==> config.mk <==
export PLATFORM = asap7
export DESIGN_NAME = fetch_align_buffer
export DESIGN_NICKNAME = d
export VERILOG_FILES = /design/src/rtl/fetch_align_buffer.sv
export SDC_FILE = /design/constraint.sdc
export NUM_CORES = 1
export LEC_CHECK = 0
export BUFFER_PORTS_ARGS = -buffer_cell BUFx4_ASAP7_75t_R
export CORE_AREA = 2 2 31.4 31.6
export CORNER = BC
export CTS_CLUSTER_DIAMETER = 30
export DETAILED_ROUTE_END_ITERATION = 7
export DIE_AREA = 0 0 33.4 33.6
export PLACE_DENSITY = 0.42
export SLEW_MARGIN = 25
export SYNTH_ARGS = -nofsm -noshare
export SYNTH_HDL_FRONTEND = slang
export SYNTH_SLANG_ARGS = --single-unit
==> constraint.sdc <==
# times in ps, capacitances in fF
create_clock -name clock -period 939 [get_ports clock]
set_input_delay 46.95 -clock clock [delete_from_list [all_inputs] [get_ports clock]]
set_output_delay 46.95 -clock clock [all_outputs]
set_load 1 [all_outputs]
==> src/rtl/fetch_align_buffer.sv <==
// Halfword fetch queue: re-aligns 16/32-bit instructions across word boundaries.
// Optional compressed-instruction support is enabled by defining FETCH_BUFFER_COMPRESSED_EN.
module fetch_align_buffer #(
  parameter int DEPTH = 8
) (
  input  logic        clock,
  input  logic        reset,
  input  logic [31:0] pc_i,
  input  logic [31:0] rdata_i,
  input  logic        error_i,
  input  logic        ready_i,
  input  logic        clear_i,
  input  logic        stall_i,
  output logic [31:0] pc_o,
  output logic [31:0] instr_o,
  output logic        miss_o,
  output logic        done_o,
  output logic        stall_o
);
  localparam int PW = $clog2(DEPTH);
  localparam int CW = PW + 1;

  logic [15:0]   hw_q  [DEPTH];
  logic [31:0]   pc_q  [DEPTH];
  logic          err_q [DEPTH];
  logic [PW-1:0] rptr, wptr, rptr1, wptr1;
  logic [CW-1:0] count, push_n, pop_n, need, free;
  logic          push_req, push_ok, hi_only, is32, avail, load_en;
  logic [15:0]   h0, h1;
  logic [31:0]   base_pc, instr_next;
  logic          miss_next;
  logic          unused_pc_lsb;

  assign unused_pc_lsb = ^pc_i[1:0];

`ifdef FETCH_BUFFER_COMPRESSED_EN
  assign hi_only = pc_i[1];
`else
  assign hi_only = 1'b0;
`endif

  assign base_pc  = {pc_i[31:2], 2'b00};
  assign push_n   = hi_only ? CW'(1) : CW'(2);
  assign free     = CW'(DEPTH) - count;
  assign push_req = ready_i & ~clear_i;
  assign push_ok  = push_req && (free >= push_n);
  assign wptr1    = wptr + PW'(1);
  assign rptr1    = rptr + PW'(1);

  assign h0 = hw_q[rptr];
  assign h1 = hw_q[rptr1];

`ifdef FETCH_BUFFER_COMPRESSED_EN
  assign is32       = (h0[1:0] == 2'b11);
  assign instr_next = is32 ? {h1, h0} : {16'h0000, h0};
`else
  assign is32       = 1'b1;
  assign instr_next = {h1, h0};
`endif

  assign need      = is32 ? CW'(2) : CW'(1);
  assign avail     = (count >= need);
  assign miss_next = err_q[rptr] | (is32 & err_q[rptr1]);
  assign load_en   = ~done_o | ~stall_i;
  assign pop_n     = (load_en && avail && !clear_i) ? need : CW'(0);
  assign stall_o   = (count > CW'(DEPTH - 4));

  // Storage carries no reset: entries are only visible through count.
  always_ff @(posedge clock) begin
    if (!reset && push_ok) begin
      if (hi_only) begin
        hw_q[wptr]  <= rdata_i[31:16];
        pc_q[wptr]  <= pc_i;
        err_q[wptr] <= error_i;
      end else begin
        hw_q[wptr]   <= rdata_i[15:0];
        pc_q[wptr]   <= base_pc;
        err_q[wptr]  <= error_i;
        hw_q[wptr1]  <= rdata_i[31:16];
        pc_q[wptr1]  <= base_pc + 32'd2;
        err_q[wptr1] <= error_i;
      end
    end
  end

  always_ff @(posedge clock) begin
    if (reset) begin
      rptr    <= '0;
      wptr    <= '0;
      count   <= '0;
      pc_o    <= '0;
      instr_o <= '0;
      miss_o  <= 1'b0;
      done_o  <= 1'b0;
    end else if (clear_i) begin
      rptr   <= '0;
      wptr   <= '0;
      count  <= '0;
      miss_o <= 1'b0;
      done_o <= 1'b0;
    end else begin
      if (push_ok) wptr <= wptr + PW'(push_n);
      count <= count + (push_ok ? push_n : CW'(0)) - pop_n;
      if (load_en) begin
        if (avail) begin
          pc_o    <= pc_q[rptr];
          instr_o <= instr_next;
          miss_o  <= miss_next;
          done_o  <= 1'b1;
          rptr    <= rptr + PW'(need);
        end else begin
          done_o <= 1'b0;
        end
      end
    end
  end

`ifndef SYNTHESIS
  a_no_overflow: assert property (@(posedge clock) disable iff (reset)
    !(push_req && !push_ok));
`endif

endmodule

==> asap7_excerpts/config.mk <==
# Some lines of asap7/config.mk
# A value set with ?= is a default, which the design's own settings replace.
export DONT_USE_CELLS          = *x1p*_ASAP7* *xp*_ASAP7*
export DONT_USE_CELLS          += SDF* ICG*
export MIN_ROUTING_LAYER       ?= M2
export MIN_CLK_ROUTING_LAYER   ?= M4
export MAX_ROUTING_LAYER       ?= M7
==> asap7_excerpts/tech.lef <==
# Some lines of asap7/lef/asap7_tech_1x_201209.lef
LAYER M1
  TYPE ROUTING ;
  DIRECTION VERTICAL ;
  PITCH 0.036 ;
  WIDTH 0.018 ;
END M1
LAYER M2
  TYPE ROUTING ;
  DIRECTION HORIZONTAL ;
  WIDTH 0.018 ;
  PITCH 0.045 0.036 ;
END M2
LAYER M3
  TYPE ROUTING ;
  DIRECTION VERTICAL ;
  PITCH 0.036 ;
  WIDTH 0.018 ;
END M3
LAYER M4
  TYPE ROUTING ;
  DIRECTION HORIZONTAL ;
  PITCH 0.048 ;
  WIDTH 0.024 ;
END M4
LAYER M5
  TYPE ROUTING ;
  DIRECTION VERTICAL ;
  PITCH 0.048 ;
  WIDTH 0.024 ;
END M5
LAYER M6
  TYPE ROUTING ;
  DIRECTION HORIZONTAL ;
  PITCH 0.064 ;
  WIDTH 0.032 ;
END M6
LAYER M7
  TYPE ROUTING ;
  DIRECTION VERTICAL ;
  PITCH 0.064 ;
  WIDTH 0.032 ;
  TYPE ROUTING ;
  DIRECTION VERTICAL ;
END M7
# Some lines of asap7/lef/asap7sc7p5t_28_R_1x_220121a.lef
SITE asap7sc7p5t
  CLASS CORE ;
  SIZE 0.054 BY 0.270 ;
END asap7sc7p5t
==> asap7_excerpts/setRC.tcl <==
# Some lines of asap7/setRC.tcl
# Resistance in kohm and capacitance in fF, per um of wire. Final timing uses extracted values instead.
set_layer_rc -layer M2 -resistance 4.62311E-02 -capacitance 1.84542E-01
set_layer_rc -layer M3 -resistance 3.63251E-02 -capacitance 1.53955E-01
set_layer_rc -layer M4 -resistance 2.03083E-02 -capacitance 1.89434E-01
set_layer_rc -layer M5 -resistance 1.93005E-02 -capacitance 1.71593E-01
set_layer_rc -layer M6 -resistance 1.18619E-02 -capacitance 1.76146E-01
set_layer_rc -layer M7 -resistance 1.25311E-02 -capacitance 1.47030E-01
set_wire_rc -signal -resistance 3.23151E-02 -capacitance 1.73323E-01
set_wire_rc -clock -resistance 5.13971E-02 -capacitance 1.44549E-01
==> asap7_excerpts/cells.lib <==
/* Excerpt of the cell library that the flow read, with its values unchanged. Cells: for some kinds
   of gate, the type with the most total area after synthesis of the first run. It also covers part
   of the worst setup path after layout of the first run. Delay tables are given for some arcs of
   that path, cut to the rows and columns near its slews and loads. All files have the units and
   conditions of the first. Other cells, attributes and tables are omitted. */
/* asap7/lib/NLDM/asap7sc7p5t_AO_RVT_FF_nldm_211120.lib.gz */
library (asap7sc7p5t_AO_RVT_FF_nldm_211120) {
  delay_model : table_lookup;
  capacitive_load_unit (1,ff);
  leakage_power_unit : "1pW";
  time_unit : "1ps";
  voltage_unit : "1V";
  input_threshold_pct_fall : 50;
  input_threshold_pct_rise : 50;
  nom_temperature : 0;
  nom_voltage : 0.77;
  output_threshold_pct_fall : 50;
  output_threshold_pct_rise : 50;
  slew_lower_threshold_pct_fall : 10;
  slew_lower_threshold_pct_rise : 10;
  slew_upper_threshold_pct_fall : 90;
  slew_upper_threshold_pct_rise : 90;
  operating_conditions (PVT_0P77V_0C) {
    process : 1;
    temperature : 0;
    voltage : 0.77;
  }
  cell (AO21x1_ASAP7_75t_R) {
    area : 0.08748;
    leakage_power () {
      value : 82.0151;
    }
    pin (Y) {
      direction : output;
      function : "(A1 * A2) + (B)";
      max_capacitance : 46.08;
    }
    pin (A1) {
      direction : input;
      capacitance : 0.620008;
    }
    pin (A2) {
      direction : input;
      capacitance : 0.634173;
    }
    pin (B) {
      direction : input;
      capacitance : 0.634463;
    }
  }
}
/* asap7/lib/NLDM/asap7sc7p5t_INVBUF_RVT_FF_nldm_220122.lib.gz */
library (asap7sc7p5t_INVBUF_RVT_FF_nldm_211120) {
  lu_table_template (delay_template_7x7_x1) {
    variable_1 : input_net_transition;
    variable_2 : total_output_net_capacitance;
  }
  cell (BUFx16f_ASAP7_75t_R) {
    area : 0.32076;
    pin (Y) {
      direction : output;
      function : "A";
      max_capacitance : 737.28;
      timing () {
        related_pin : "A";
        timing_sense : positive_unate;
        timing_type : combinational;
        cell_rise (delay_template_7x7_x1) {
          index_1 ("40, 80");
          index_2 ("11.52, 23.04, 46.08, 92.16");
          values ( \
            "23.3116, 26.1329, 31.077, 40.2238", \
            "28.6731, 31.6045, 36.6105, 45.7797" \
          );
        }
      }
    }
    pin (A) {
      direction : input;
      capacitance : 2.5975;
    }
  }
  cell (INVx1_ASAP7_75t_R) {
    area : 0.04374;
    leakage_power () {
      value : 32.6162;
    }
    pin (Y) {
      direction : output;
      function : "!A";
      max_capacitance : 46.08;
    }
    pin (A) {
      direction : input;
      capacitance : 0.683716;
    }
  }
}
/* asap7/lib/NLDM/asap7sc7p5t_OA_RVT_FF_nldm_211120.lib.gz */
library (asap7sc7p5t_OA_RVT_FF_nldm_211120) {
  cell (OA211x2_ASAP7_75t_R) {
    area : 0.11664;
    leakage_power () {
      value : 109.87;
    }
    pin (Y) {
      direction : output;
      function : "(A1 * B * C) + (A2 * B * C)";
      max_capacitance : 92.16;
    }
    pin (A1) {
      direction : input;
      capacitance : 0.541166;
    }
    pin (A2) {
      direction : input;
      capacitance : 0.570419;
    }
    pin (B) {
      direction : input;
      capacitance : 0.437017;
    }
    pin (C) {
      direction : input;
      capacitance : 0.447261;
    }
  }
}
/* asap7/lib/NLDM/asap7sc7p5t_SIMPLE_RVT_FF_nldm_211120.lib.gz */
library (asap7sc7p5t_SIMPLE_RVT_FF_nldm_250407) {
  lu_table_template (delay_template_7x7) {
    variable_1 : input_net_transition;
    variable_2 : total_output_net_capacitance;
  }
  cell (AND2x2_ASAP7_75t_R) {
    area : 0.08748;
    pin (Y) {
      direction : output;
      function : "(A * B)";
      max_capacitance : 92.16;
      timing () {
        related_pin : "B";
        timing_sense : positive_unate;
        timing_type : combinational;
        cell_fall (delay_template_7x7) {
          index_1 ("20, 40");
          index_2 ("1.44, 2.88");
          values ( \
            "18.7696, 20.9977", \
            "23.5796, 25.9486" \
          );
        }
      }
    }
    pin (A) {
      direction : input;
      capacitance : 0.565527;
    }
    pin (B) {
      direction : input;
      capacitance : 0.577011;
    }
  }
  cell (AND4x1_ASAP7_75t_R) {
    area : 0.10206;
    cell_leakage_power : 60.849;
    leakage_power () {
      value : 60.849;
    }
    pin (Y) {
      direction : output;
      function : "(A * B * C * D)";
      max_capacitance : 46.08;
    }
    pin (A) {
      direction : input;
      capacitance : 0.65759;
    }
    pin (B) {
      direction : input;
      capacitance : 0.613859;
    }
    pin (C) {
      direction : input;
      capacitance : 0.612111;
    }
    pin (D) {
      direction : input;
      capacitance : 0.630056;
    }
  }
  cell (FAx1_ASAP7_75t_R) {
    area : 0.20412;
    pin (CON) {
      direction : output;
      function : "(!A * !B) + (!A * !CI) + (!B * !CI)";
      max_capacitance : 46.08;
    }
    pin (SN) {
      direction : output;
      function : "(A * B * !CI) + (A * !B * CI) + (!A * B * CI) + (!A * !B * !CI)";
      max_capacitance : 46.08;
      timing () {
        related_pin : "B";
        timing_sense : non_unate;
        timing_type : combinational;
        cell_fall (delay_template_7x7) {
          index_1 ("20, 40");
          index_2 ("1.44, 2.88, 5.76");
          values ( \
            "39.5261, 57.5141, 92.8292", \
            "45.5019, 63.7409, 99.1487" \
          );
        }
      }
    }
    pin (A) {
      direction : input;
      capacitance : 2.04328;
    }
    pin (B) {
      direction : input;
      capacitance : 2.24198;
    }
    pin (CI) {
      direction : input;
      capacitance : 1.65129;
    }
  }
  cell (XNOR2x2_ASAP7_75t_R) {
    area : 0.16038;
    pin (Y) {
      direction : output;
      function : "(A * B) + (!A * !B)";
      max_capacitance : 92.16;
      timing () {
        related_pin : "B";
        timing_sense : non_unate;
        timing_type : combinational;
        cell_rise (delay_template_7x7) {
          index_1 ("5, 10, 20");
          index_2 ("1.44, 2.88, 5.76");
          values ( \
            "20.2804, 22.5535, 26.6155", \
            "21.748, 24.0141, 28.081", \
            "24.3823, 26.647, 30.717" \
          );
        }
      }
    }
    pin (A) {
      direction : input;
      capacitance : 1.08224;
    }
    pin (B) {
      direction : input;
      capacitance : 1.01434;
    }
  }
}
/* asap7/lib/NLDM/asap7sc7p5t_SEQ_RVT_FF_nldm_220123.lib */
library (asap7sc7p5t_SEQ_RVT_FF_nldm_220123) {
  cell (DFFHQNx1_ASAP7_75t_R) {
    area : 0.2916;
    leakage_power () {
      value : 150.698;
    }
    pin (QN) {
      direction : output;
      function : "IQN";
      max_capacitance : 46.08;
    }
    pin (CLK) {
      direction : input;
      capacitance : 0.52201;
    }
    pin (D) {
      direction : input;
      capacitance : 0.62135;
    }
    ff (IQN,IQNN) {
      clocked_on : "CLK";
      next_state : "!D";
    }
  }
}
# Yosys cells after proc, flatten, opt, wreduce, memory -nomap -nowiden
# Memory sizes are Yosys's and may differ from the RTL's. A register that Yosys moved wholly into a read port is not among the register bits.
# Index checks and enable logic that the tools add are counted.
totals:
  out_inout_bits: 67
  romBits: 0
  latch_bits: 0
  n_memories: 3
  ram_bits: 392
  reg_bits: 12
op_classes:
  reduce_logical: 9
  n_eq_ne: 0
  n_mul: 0
  n_shift: 0
  bitwise_logic: 6
  mux: 7
  addsub: 8
  magnitude_cmp: 3
  div: 0
mem_list:
  columns: ["memory", "words", "word_bits", "rd", "rd_clocked_by_memory_dff", "write_ports", "line", "rtl"]
  rows:
  - ["pc_q", 8, 32, 1, 1, 2, "24", "logic [31:0] pc_q [DEPTH];"]
  - ["hw_q", 8, 16, 2, 2, 2, "23", "logic [15:0] hw_q [DEPTH];"]
  - ["err_q", 8, 1, 2, 1, 2, "25", "logic err_q [DEPTH];"]
ops:
  columns: ["op", "count"]
  rows:
  - ["$add 32x2->32 const B", 1]
  - ["$ge 4x2->1 const B", 2]
  - ["$add 3x1->3 const B", 2]
  - ["$add 3x2->3 const B", 2]
  - ["$mux 3", 2]
  - ["$add 4x2->4", 1]
  - ["$gt 4x3->1 const B", 1]
  - ["$logic_and 1x1->1", 4]
  - ["$mux 2", 2]
  - ["$sub 4x2->4", 1]
  - ["$sub 4x4->4 const A", 1]
  - ["$mux 1", 3]
  - ["$not 1->1", 3]
  - ["$reduce_and 3->1", 1]
  - ["$logic_not 1->1", 2]
  - ["$or 1x1->1", 2]
  - ["$reduce_and 2->1", 1]
  - ["$reduce_or 2->1", 1]
  - ["$and 1x1->1", 1]

# Depth between registers and ports, before layout
# Gate-level depths: netlist of the first run.
depth:
  ltp_word: 6
  ltp_mapped: 10
  depth_no_buf: 8

# Worst setup path after synthesis of the first run
# Ideal clock, no wire load.
synth_timing:
  path_type: "register -> register"
  from: "register count[2]"
  to: "register count[3]"
  setup_slack_ps: 621.9
  arrival_ps: 302.1
  path_stages_with_launch: 11
  n_path_buf: 2
  cell_sequence: "DFFHQNx1 > AND2x2 > AO221x1 > BUFx3 > INVx1 > BUFx2 > FAx1 > FAx1 > XNOR2x2 > XNOR2x2 > AND2x2"
synth_rtl:
  columns: ["item", "line", "rtl"]
  rows:
  - ["start: declaration", "27", "logic [CW-1:0] count, push_n, pop_n, need, free;"]
  - ["start signal: assignment", "103", "count <= count + (push_ok ? push_n : CW'(0)) - pop_n;"]
  - ["$ge 4x2->1", "62", "assign avail = (count >= need);"]
  - ["$logic_and 1x1->1 (2 in a row)", "65", "assign pop_n = (load_en && avail && !clear_i) ? need : CW'(0);"]
  - ["$mux 2", "65", null]
  - ["net pop_n[1]", "27", null]
  - ["$sub 4x2->4", "103", null]
# The timed path passes the listed nets, and every way through them passes these cells.
# A chain may end at the register's enable or synchronous reset.

# Final worst setup path of the first run
layout_timing:
  from: "register count[2]"
  to: "register count[3]"
layout_between:
  elab_chain_len: 6
layout_rtl:
  columns: ["item", "line", "rtl"]
  rows:
  - ["$sub 4x4->4", "44", "assign free = CW'(DEPTH) - count;"]
  - ["$ge 4x2->1", "46", "assign push_ok = push_req && (free >= push_n);"]
  - ["$logic_and 1x1->1", "46", null]
  - ["$mux 2", "103", null]
  - ["$add 4x2->4", "103", null]
  - ["$sub 4x2->4 *", "103", null]
# Mark *: on every way between the ends. The rest lies on a longest branch, timed or not.

# Use of the excerpt's cells after synthesis of the first run
synth_cells_by_type:
  columns: ["cell_type", "count", "area_um2"]
  rows:
  - ["DFFHQNx1", 325, 94.770]
  - ["AND4x1", 252, 25.719]
  - ["OA211x2", 191, 22.278]
  - ["AO21x1", 250, 21.870]
  - ["INVx1", 324, 14.172]
  - ["XNOR2x2", 3, 0.481]
  - ["AND2x2", 5, 0.437]
  - ["FAx1", 2, 0.408]
  - ["types not in the excerpt (20)", 392, 34.146]
  - ["total", 1744, 214.282]

# Slew, load and delay along the final worst setup path of the first run
# With extracted wires. A load is pins plus wire; the timer also models wire resistance, so a delay can differ from the table's value at that load.
layout_path_start:
  path_type: "register -> register"
  launch_clock_arrival_ps: 70.6
layout_arcs:
  columns: ["cell_type", "arc", "edge_in_out", "input_wire_delay_ps", "in_slew_ps", "load_cap_fF", "cell_delay_ps", "out_arrival_ps"]
  rows:
  - ["DFFHQNx1", "CLK -> QN", "rise -> fall", 0.0, 12.0, 5.58, 51.8, 122.4]
  - ["AND2x2", "B -> Y", "fall -> fall", 0.3, 38.5, 2.30, 24.5, 147.3]
  - ["AO221x2", "B1 -> Y", "fall -> fall", 0.2, 10.4, 35.28, 54.7, 202.2]
  - ["INVx2", "A -> Y", "fall -> rise", 14.4, 115.2, 11.25, 45.4, 262.0]
  - ["BUFx16f", "A -> Y", "rise -> rise", 2.2, 61.6, 24.65, 25.8, 290.0]
  - ["FAx1", "B -> SN", "rise -> fall", 4.1, 20.9, 2.91, 57.8, 351.9]
  - ["FAx1", "CI -> CON", "fall -> rise", 0.2, 60.9, 1.10, 29.5, 381.6]
  - ["XNOR2x2", "B -> Y", "rise -> fall", 0.1, 40.0, 1.06, 29.6, 411.3]
  - ["XNOR2x2", "B -> Y", "fall -> rise", 0.1, 8.1, 0.67, 20.0, 431.4]
  - ["AND2x2", "B -> Y", "rise -> rise", 0.1, 7.1, 0.66, 13.8, 445.2]
layout_path_end:
  arrival_ps: 445.3
  required_time_ps: 1001.1
  setup_slack_ps: 555.8

==> results of run 1 <==
-- layout make-up --
| class | instances | area share, % |
|---|---|---|
| Tap cell | 273 | 3.36 |
| Timing Repair Buffer | 187 | 8.62 |
| Sequential cell | 325 | 40.1 |
| Multi-Input combinational cell | 920 | 38.4 |
| Inverter | 325 | 6.03 |
| Clock buffer | 32 | 3.26 |
| Tie cell | 2 | 0.0370 |
| Clock inverter | 4 | 0.271 |
-- power by group through the flow --
| stage | logic (mW) | registers (mW) | clock network [mW] |
|---|---|---|---|
| after global placement | 0.681 | 0.846 | 0 |
| after floorplan | 0.542 | 0.827 | 0 |
| after CTS | 0.690 | 0.827 | 0.441 |
| after global routing | 0.736 | 0.832 | 0.457 |
| after detailed placement | 0.684 | 0.846 | 0 |
| final | 0.695 | 0.826 | 0.433 |
-- worst min-delay path: stages --
cell and delay (ps):
BUFx4 17, AND4x1 12, AO21x1 12
-- cell families (layout without fill, tap and decap cells) --
kind of cell,Yosys count,after routing,share of synthesized area [%]
AO/OA/AOI/OAI,449,449,21.1
XOR/XNOR,4,4,0.299
adder cells (fa/ha/maj),2,2,0.191
buffers and inverters,498,548,13.4
flip-flops,325,325,44.2
other,1,2,0.0204
AND/OR/NAND/NOR,465,465,20.8
-- registers in the layout, indices dropped and copies added, names as in the netlist, named ones only --
name,cells
instr_o,32
wptr,2
err_q,4
done_o,1
pc_o,30
count,3
hw_q,128
pc_q,120
miss_o,1
rptr,2
-- synth_stat cells (2+ instances only) --
cell,n
AND2x2,5
AND3x1,3
AND4x1,252
AO21x1,250
AOI21x1,3
BUFx2,140
BUFx3,8
BUFx6f,24
DFFHQNx1,325
FAx1,2
INVx1,324
NAND2x1,129
NOR2x1,5
OA211x2,191
OAI21x1,2
OR3x1,64
OR4x1,4
XNOR2x2,3
-- what timing repair did --
action / CTS / global route
hold buffers: 26 / 5
hold endpoints to repair: 71 / 6
gates resized for setup: 0 / 0
setup buffers: 0 / 0
-- final timing paths --
path                                    end  slack (ps)
worst max register to register     count[3]         556
worst min-delay path            pc_q[0][10]           3
worst min register to register  hw_q[3][14]          36
worst max-delay path               count[3]         556
-- through the flow --
step	instances	hold slack (ps)	util (%)	setup slack (ps)	total power, mW
final	2068	3.46	27.4	556	1.95
after floorplan	1745	35.2	-	622	1.37
after detailed placement	1991	36.7	25.8	461	1.53
after CTS	2053	0.0353	27.0	462	1.96
after global routing	2068	0.00468	27.4	533	2.02
after global placement	1991	36.2	25.8	459	1.53
-- per-layer routing --
layer	up-vias	wire (um)	track usage (%)
M7	-	0	0
M1	6040	-	-
M4	113	378	1.48
M3	682	2760	12.2
M6	0	0	0
M5	0	169	1.10
M2	8753	2530	14.3
==> run summary, run 1 <==
Slowest CP cell = FAx1
Final Setup Violations = 0
Placed inst area = 223 um^2
Dominant synthesized flop cell = DFFHQNx1
Setup TNS = 0 ps
Share of cells above drive strength 1 = 24.3%
Power Density = 8250 nW/um^2
Core Box Area = 863 um^2
Max-cap violations = 0
Most common cell after layout, fill and taps aside = DFFHQNx1
Clock Power Share = 22.1%
Post-Syn Instances = 1,744
Register share of total power = 42.3%
CTS root buffer = BUFx8
TritonCTS Buffers = 20
Synth unique cells = 28
Top cells by area, synth = DFFHQNx1, AND4x1, OA211x2
WL/cell = 2.83 um
Grt ovf = 0
Req. time, crit path = 1001 ps
CP startpoint = count[2]
RSZ-0062 raised after global routing = false
Clock tree buffer depth = 3
Global Route Usage Sum = 6.00%
Multi-input gate area = 90.8 um^2
HP Class = in2reg
Synth area leader = DFFHQNx1
Status = finished, final reports clean
CP startpoint kind = flip-flop
CTS tree = built
CP peak stage delay = 58 ps
Clock sink count = 325
Remaining DRCs = 0
FF-to-FF path depth = 9
Synthesized area = 214 um^2
Nets = 1,853
Syn_area_per_cell = 0.123 um^2
Crit path cell chain = AND2x2 > AO221x2 > INVx2 > BUFx16f > FAx1 > FAx1 > XNOR2x2 > XNOR2x2 > AND2x2
Final Max Slew Viols = 0
DRT antenna net count = 0
Clk slew on worst S/H paths = 14 ps
Worst-Margin Slew = 208 ps
Crit path kind = reg2reg
Hold Path Origin = pc_i[10]
Htree depth = 1
CP Data Arrival Time = 445 ps
Initial Util = 24.8%
Asr flop ratio synth = 0%
FMAX = 2610 MHz
Die area = 1120 um^2
Tcrit/Tclk final = 40.8%
Vias in the first global route = 14,000
Register bit total from synthesis = 325
Yosys warning count = 1
WL final = 5840 um
Vias/cell = 7.54
FP Rows = 109
DRT iter0 DRCs = 383
Die Y = 33.6 um
CP delay by family, top = adder cells
WP buf/inv = 2
IO Port Bufs = 132
Crit end category = flip-flop
Skew-Pair Late Insertion Delay = 72 ps
Max-slew headroom = 34.9%
First-pass DRT Iterations = 4
Hold path depth = 3
RePlAce Congestion = 0.513
Largest net degree at the start of global routing = 149
Fill count = 3,906
Minimum clock period = 383 ps
LEAKAGE = 153 nW
HPWL after DPL = 2950 um
Sequential cell area = 94.8 um^2
Crit. path cell count = 9
Sequential element share of the synthesized area = 44.2%
Diode count = 0
Clock Skews = 7.05 ps
Psw = 0.588 mW
Final Instance Area = 237 um^2
Logic pwr share = 35.6%
Top Ports = 137
Most frequent cells in the layout = DFFHQNx1, INVx1, AND4x1, AO21x1, OA211x2
Worst VDD drop = 1820 uV
Hold Fails Final Rpt = 0
Critical R2R Launch = count[2]
CP max FO = 31
Synth-to-Final Area Change = 10.5%
Pint = 1.37 mW
Net Sw Frac = 30.1%
Yosys top cell area share = 44.2%
First-pass GRT wire length = 8430 um
Via count = 15,600
Die Wd = 33.4 um
Power figures use the tool's default switching activity.
==> run 2: changes to the inputs <==
Settings changed: PLACE_DENSITY 0.42 to 0.43.
Clock period 939 ps to 330 ps, I/O delays scaled along.
==> run 2 against run 1 <==
  * Maximum frequency up 25%
  * Die area did not move
  * Total power increased to 2.9 times the previous value
  * Critical path depth fell by 3
  * Critical path type unchanged
  * Routed wire length rose by 2.2%
  * Combinational power rose to 2.9 times the previous value
  * Clock skew down 0.069 ps
  * Sequential power increased to 2.8 times the previous value
  * Critical endpoint is now hw_q[2][6]
  * Utilization grew 1.9 points
  * Cell area up 6.9%
==> run summary, run 2 (synthesis results as in run 1) <==
Die Wd = 33.4 um (unchanged)
First-pass GRT wire length = 8790 um (was 8430 um)
Multi-input gate area = 90.8 um^2 (unchanged)
DRT antenna net count = 0 (unchanged)
DRT iter0 DRCs = 405 (was 383)
Worst VDD drop = 6790 uV (was 1820 uV)
FP Rows = 109 (unchanged)
FMAX = 3250 MHz (was 2610 MHz)
Final Max Slew Viols = 0 (unchanged)
Tcrit/Tclk final = 93.1% (was 40.8%)
WL final = 5970 um (was 5840 um)
Logic pwr share = 36.3% (was 35.6%)
Die Y = 33.6 um (unchanged)
First-pass DRT Iterations = 4 (unchanged)
Nets = 2,088 (was 1,853)
Most common cell after layout, fill and taps aside = INVx1 (was DFFHQNx1)
Biggest regs = hw_q x128, pc_q x120, instr_o x32 (unchanged)
CP peak stage delay = 48 ps (was 58 ps)
Req. time, crit path = 391 ps (was 1001 ps)
Clock Skews = 6.98 ps (was 7.05 ps)
RSZ-0062 raised after global routing = false (unchanged)
Sequential cell area = 94.8 um^2 (about the same)
Placed inst area = 226 um^2 (was 223 um^2)
Net Sw Frac = 30.3% (was 30.1%)
Hold path depth = 6 (was 3)
Max reg flops = 128 (unchanged)
Initial Util = 24.8% (unchanged)
Status = finished, final reports clean (unchanged)
Minimum clock period = 307 ps (was 383 ps)
Slowest CP cell = DFFHQNx2 (was FAx1)
TritonCTS Buffers = 20 (unchanged)
WL/cell = 2.59 um (was 2.83 um)
Pint = 3.89 mW (was 1.37 mW)
Fill count = 3,993 (was 3,906)
Power Density = 22,000 nW/um^2 (was 8250 nW/um^2)
Hold Fails Final Rpt = 0 (unchanged)
Final Instance Area = 253 um^2 (was 237 um^2)
CTS root buffer = BUFx8 (unchanged)
CP startpoint kind = flip-flop (unchanged)
Clock Power Share = 21.9% (was 22.1%)
Max-cap violations = 0 (unchanged)
Worst-Margin Slew = 277 ps (was 208 ps)
Largest Register = hw_q (unchanged)
Psw = 1.69 mW (was 0.588 mW)
Share of cells above drive strength 1 = 33.1% (was 24.3%)
HPWL after DPL = 3280 um (was 2950 um)
Grt ovf = 0 (unchanged)
Clk slew on worst S/H paths = 17 ps (was 14 ps)
LEAKAGE = 165 nW (was 153 nW)
IO Port Bufs = 132 (unchanged)
Vias in the first global route = 15,300 (was 14,000)
RePlAce Congestion = 0.522 (was 0.513)
Crit path cell chain = AND2x2 > AOI211x1 > BUFx24 > AND4x1 > BUFx2 > AO21x1 (was AND2x2 > AO221x2 > INVx2 > BUFx16f > FAx1 > FAx1 > XNOR2x2 > XNOR2x2 > AND2x2)
Top Ports = 137 (unchanged)
Setup TNS = 0 ps (unchanged)
Die area = 1120 um^2 (unchanged)
Vias/cell = 7.26 (was 7.54)
Final Setup Violations = 0 (unchanged)
Crit end category = flip-flop (unchanged)
Core Box Area = 863 um^2 (unchanged)
Htree depth = 1 (unchanged)
Clock tree buffer depth = 3 (unchanged)
CP Data Arrival Time = 368 ps (was 445 ps)
Skew-Pair Late Insertion Delay = 70 ps (was 72 ps)
Most frequent cells in the layout = INVx1, DFFHQNx1, AND4x1, AO21x1, BUFx2 (was DFFHQNx1, INVx1, AND4x1, AO21x1, OA211x2)
CP max FO = 112 (was 31)
Synth-to-Final Area Change = 18.1% (was 10.5%)
Max-slew headroom = 13.4% (was 34.9%)
FF-to-FF path depth = 6 (was 9)
HP Class = in2reg (unchanged)
Register share of total power = 41.9% (was 42.3%)
Clock sink count = 325 (unchanged)
Via count = 16,700 (was 15,600)
Crit path kind = reg2reg (unchanged)
Global Route Usage Sum = 6.15% (was 6.00%)
Remaining DRCs = 0 (unchanged)
Largest net degree at the start of global routing = 224 (was 149)
Diode count = 0 (unchanged)
CTS tree = built (unchanged)
[run 2: cell count changes in the layout (fill, tap and decap cells not counted), moves of 2 or more]
cell,previous run,this run
BUFx16f,27,19
BUFx2,36,247
BUFx3,10,27
BUFx6f,4,16
DFFHQNx1,323,321
DFFHQNx2,0,3
INVx5,0,2
[run 2: repair_timing]
item / CTS / global route
setup endpoints to repair: 0 / 102
gates resized for setup: 0 / 2
hold buffers: 241 / 4
setup buffers: 0 / 3
hold endpoints to repair: 263 / 13
[run 2: metrics by stage]
stage	instances	total power, mW	hold WS, ps	util, %	setup WS (ps)
floorplan	1745	3.90	27.9	-	12.9
global placement	2018	4.35	36.1	26.2	35.9
detailed placement	2018	4.35	36.6	26.2	36.9
CTS	2294	5.60	0.302	29.2	42.2
global route	2302	5.77	0.560	29.3	8.42
finish	2302	5.58	2.77	29.3	22.8
[run 2: power by group through the flow]
stage / logic, mW / registers, mW / clock network, mW
floorplan: 1.54 / 2.35 / 0
CTS: 2.03 / 2.34 / 1.24
finish: 2.02 / 2.33 / 1.22
global placement: 1.95 / 2.39 / 0
global route: 2.13 / 2.35 / 1.28
detailed placement: 1.96 / 2.39 / 0
[run 2: critical path: cells and delay by family (launching register included)]
kind | cells | cell delay, ps
buf+inv | 2 | 47
simple gates | 2 | 66
flops | 1 | 48
compound gates | 2 | 47
[run 2: area by class of cell]
class	count	area share, %
multi-input cells	920	35.9
tie cells	2	0.0346
well taps	273	3.15
clock inverters	6	0.294
clock buffers	29	2.96
flip-flops and latches	325	37.5
inverters	325	5.64
repair buffers	422	14.5
[run 2: final timing paths]
check / slack [ps] / to / startpoint
worst max-delay path: 23 / hw_q[2][6] / count[1]
worst min-delay path: 3 / done_o / stall_i
worst max register to register: 23 / hw_q[2][6] / count[1]
worst min register to register: 37 / hw_q[3][14] / hw_q[3][14]
[run 2: layer usage]
metal,routed length (um),vias to the layer above,global-route usage [%]
M7,0,-,0
M6,0,0,0
M5,146,2,1.00
M4,366,99,1.24
M3,2970,773,13.2
M2,2490,9340,14.2
M1,-,6509,-
==> run 3: changes to the inputs <==
Settings changed: REMOVE_ABC_BUFFERS set to 1.
==> run 3 against run 2 <==
  * Total power up 0.98%
  * Critical path depth increased by 1
  * Via count decreased by 0.80%
  * Global-route usage is 0.20 points lower
  * Critical path type unchanged
==> run summary, run 3 (synthesis results as in run 1) <==
Post-route setup slack = 18.9 ps (was 22.8 ps)
Worst VDD drop = 6020 uV (was 6790 uV)
CTS tree = built (unchanged)
Tcrit/Tclk final = 94.3% (was 93.1%)
Pre-CTS setup slack = 32.4 ps (was 36.9 ps)
Global Route Usage Sum = 5.96% (was 6.15%)
Total Power = 5.63 mW (was 5.58 mW)
Htree depth = 1 (unchanged)
WL final = 5770 um (was 5970 um)
Diode count = 0 (unchanged)
Share of cells above drive strength 1 = 33.0% (was 33.1%)
First-pass DRT Iterations = 4 (unchanged)
Die Y = 33.6 um (unchanged)
Die Wd = 33.4 um (unchanged)
RSZ-0062 raised after global routing = false (unchanged)
Clock tree buffer depth = 3 (unchanged)
TritonCTS Buffers = 20 (unchanged)
RePlAce Congestion = 0.521 (was 0.522)
Top Ports = 137 (unchanged)
Max-slew headroom = 24.2% (was 13.4%)
Via count = 16,600 (was 16,700)
IO Port Bufs = 132 (unchanged)
Minimum clock period = 311 ps (was 307 ps)
Dpl cells = 2,015 (was 2,018)
Hold path depth = 5 (was 6)
Clk slew on worst S/H paths = 14 ps (was 17 ps)
CP max FO = 102 (was 112)
Vias/cell = 7.21 (was 7.26)
Worst hold slack = 3.60 ps (was 2.77 ps)
Largest net degree at the start of global routing = 255 (was 224)
HPWL after DPL = 3240 um (was 3280 um)
DRT antenna net count = 0 (unchanged)
Skew-Pair Late Insertion Delay = 70 ps (about the same)
Fin cells = 2,300 (was 2,302)
Final Setup Violations = 0 (unchanged)
WL/cell = 2.51 um (was 2.59 um)
Core Box Area = 863 um^2 (unchanged)
Final Instance Area = 253 um^2 (about the same)
HP Class = in2reg (unchanged)
Status = finished, final reports clean (unchanged)
Synth-to-Final Area Change = 18.2% (was 18.1%)
Most common cell after layout, fill and taps aside = DFFHQNx1 (was INVx1)
First-pass GRT wire length = 8610 um (was 8790 um)
Crit end category = flip-flop (unchanged)
Remaining DRCs = 0 (unchanged)
Req. time, crit path = 394 ps (was 391 ps)
Clock sink count = 325 (unchanged)
LEAKAGE = 165 nW (about the same)
DRT iter0 DRCs = 295 (was 405)
Most frequent cells in the layout = DFFHQNx1, INVx1, BUFx2, AND4x1, AO21x1 (was INVx1, DFFHQNx1, AND4x1, AO21x1, BUFx2)
Setup Buffers After CTS = 0 (unchanged)
FF-to-FF path depth = 7 (was 6)
Worst-Margin Slew = 243 ps (was 277 ps)
Die area = 1120 um^2 (unchanged)
CTS resizes = 0 (unchanged)
Grt ovf = 0 (unchanged)
Power Density = 22,200 nW/um^2 (was 22,000 nW/um^2)
Max-cap violations = 0 (unchanged)
CTS root buffer = BUFx8 (unchanged)
Fill count = 3,992 (was 3,993)
CP Data Arrival Time = 375 ps (was 368 ps)
Crit path kind = reg2reg (unchanged)
Vias in the first global route = 15,300 (about the same)
FP Rows = 109 (unchanged)
FMAX = 3210 MHz (was 3250 MHz)
Biggest regs = hw_q x128, pc_q x120, instr_o x32 (unchanged)
Hold Fails Final Rpt = 0 (unchanged)
Placed inst area = 226 um^2 (about the same)
Nets = 2,087 (was 2,088)
Initial Util = 24.8% (unchanged)
Largest Register = hw_q (unchanged)
Max reg flops = 128 (unchanged)
Hold_buf cts = 247 (was 241)
CP startpoint kind = flip-flop (unchanged)
Final Max Slew Viols = 0 (unchanged)
Clock Skews = 6.30 ps (was 6.98 ps)
run 3: changes by cell type in the layout (fill, tap and decap cells not counted), sizes merged:
cell and delta:
INV -2, BUF +1, CKINVDC -1
run 3: final timing paths:
| kind | slack [ps] | startpoint | endpoint |
|---|---|---|---|
| worst min-delay path | 4 | error_i | err_q[7] |
| worst min register to register | 37 | hw_q[3][14] | hw_q[3][14] |
| worst max-delay path | 19 | count[2] | hw_q[7][14] |
| worst max register to register | 19 | count[2] | hw_q[7][14] |
run 3: final cells by class:
class	instances	area [um^2]	area share, %
clock buffer	31	8.37	3.30
clock inverter	3	0.248	0.0979
inverter	325	14.3	5.64
multi-input combinational	920	90.8	35.9
sequential	325	94.8	37.4
tap	273	7.96	3.14
tie	2	0.0875	0.0345
timing repair buffer	421	36.6	14.5
run 3: stage by stage:
stage	setup TNS (ps)	utilization (%)
floorplan	-199877	-
global placement	0	26.2
detailed placement	0	26.2
CTS	0	29.3
global route	0	29.3
finish	0	29.3
run 3: worst max-delay path: stages, from the launching register on:
cell      delay [ps]
DFFHQNx1          54
AND2x2            24
AOI211x1          27
BUFx24            33
BUFx16f           22
AND4x1            37
BUFx2             14
AO21x1            15
run 3: power breakdown:
group / internal, mW / switching, mW / leakage (nW)
logic: 1.09 / 0.926 / 104
registers: 2.15 / 0.185 / 52.9
clock network: 0.716 / 0.566 / 8.45
run 3: layer usage:
metal / part of all wire (%) / GRT usage, % / vias to the layer above / routed length (um)
M7: 0 / 0 / - / 0
M6: 0 / 0 / 0 / 0
M5: 3.1 / 1.16 / 0 / 180
M4: 6.6 / 1.32 / 116 / 378
M3: 48 / 12.2 / 753 / 2750
M2: 43 / 14.2 / 9214 / 2460
M1: - / - / 6506 / -
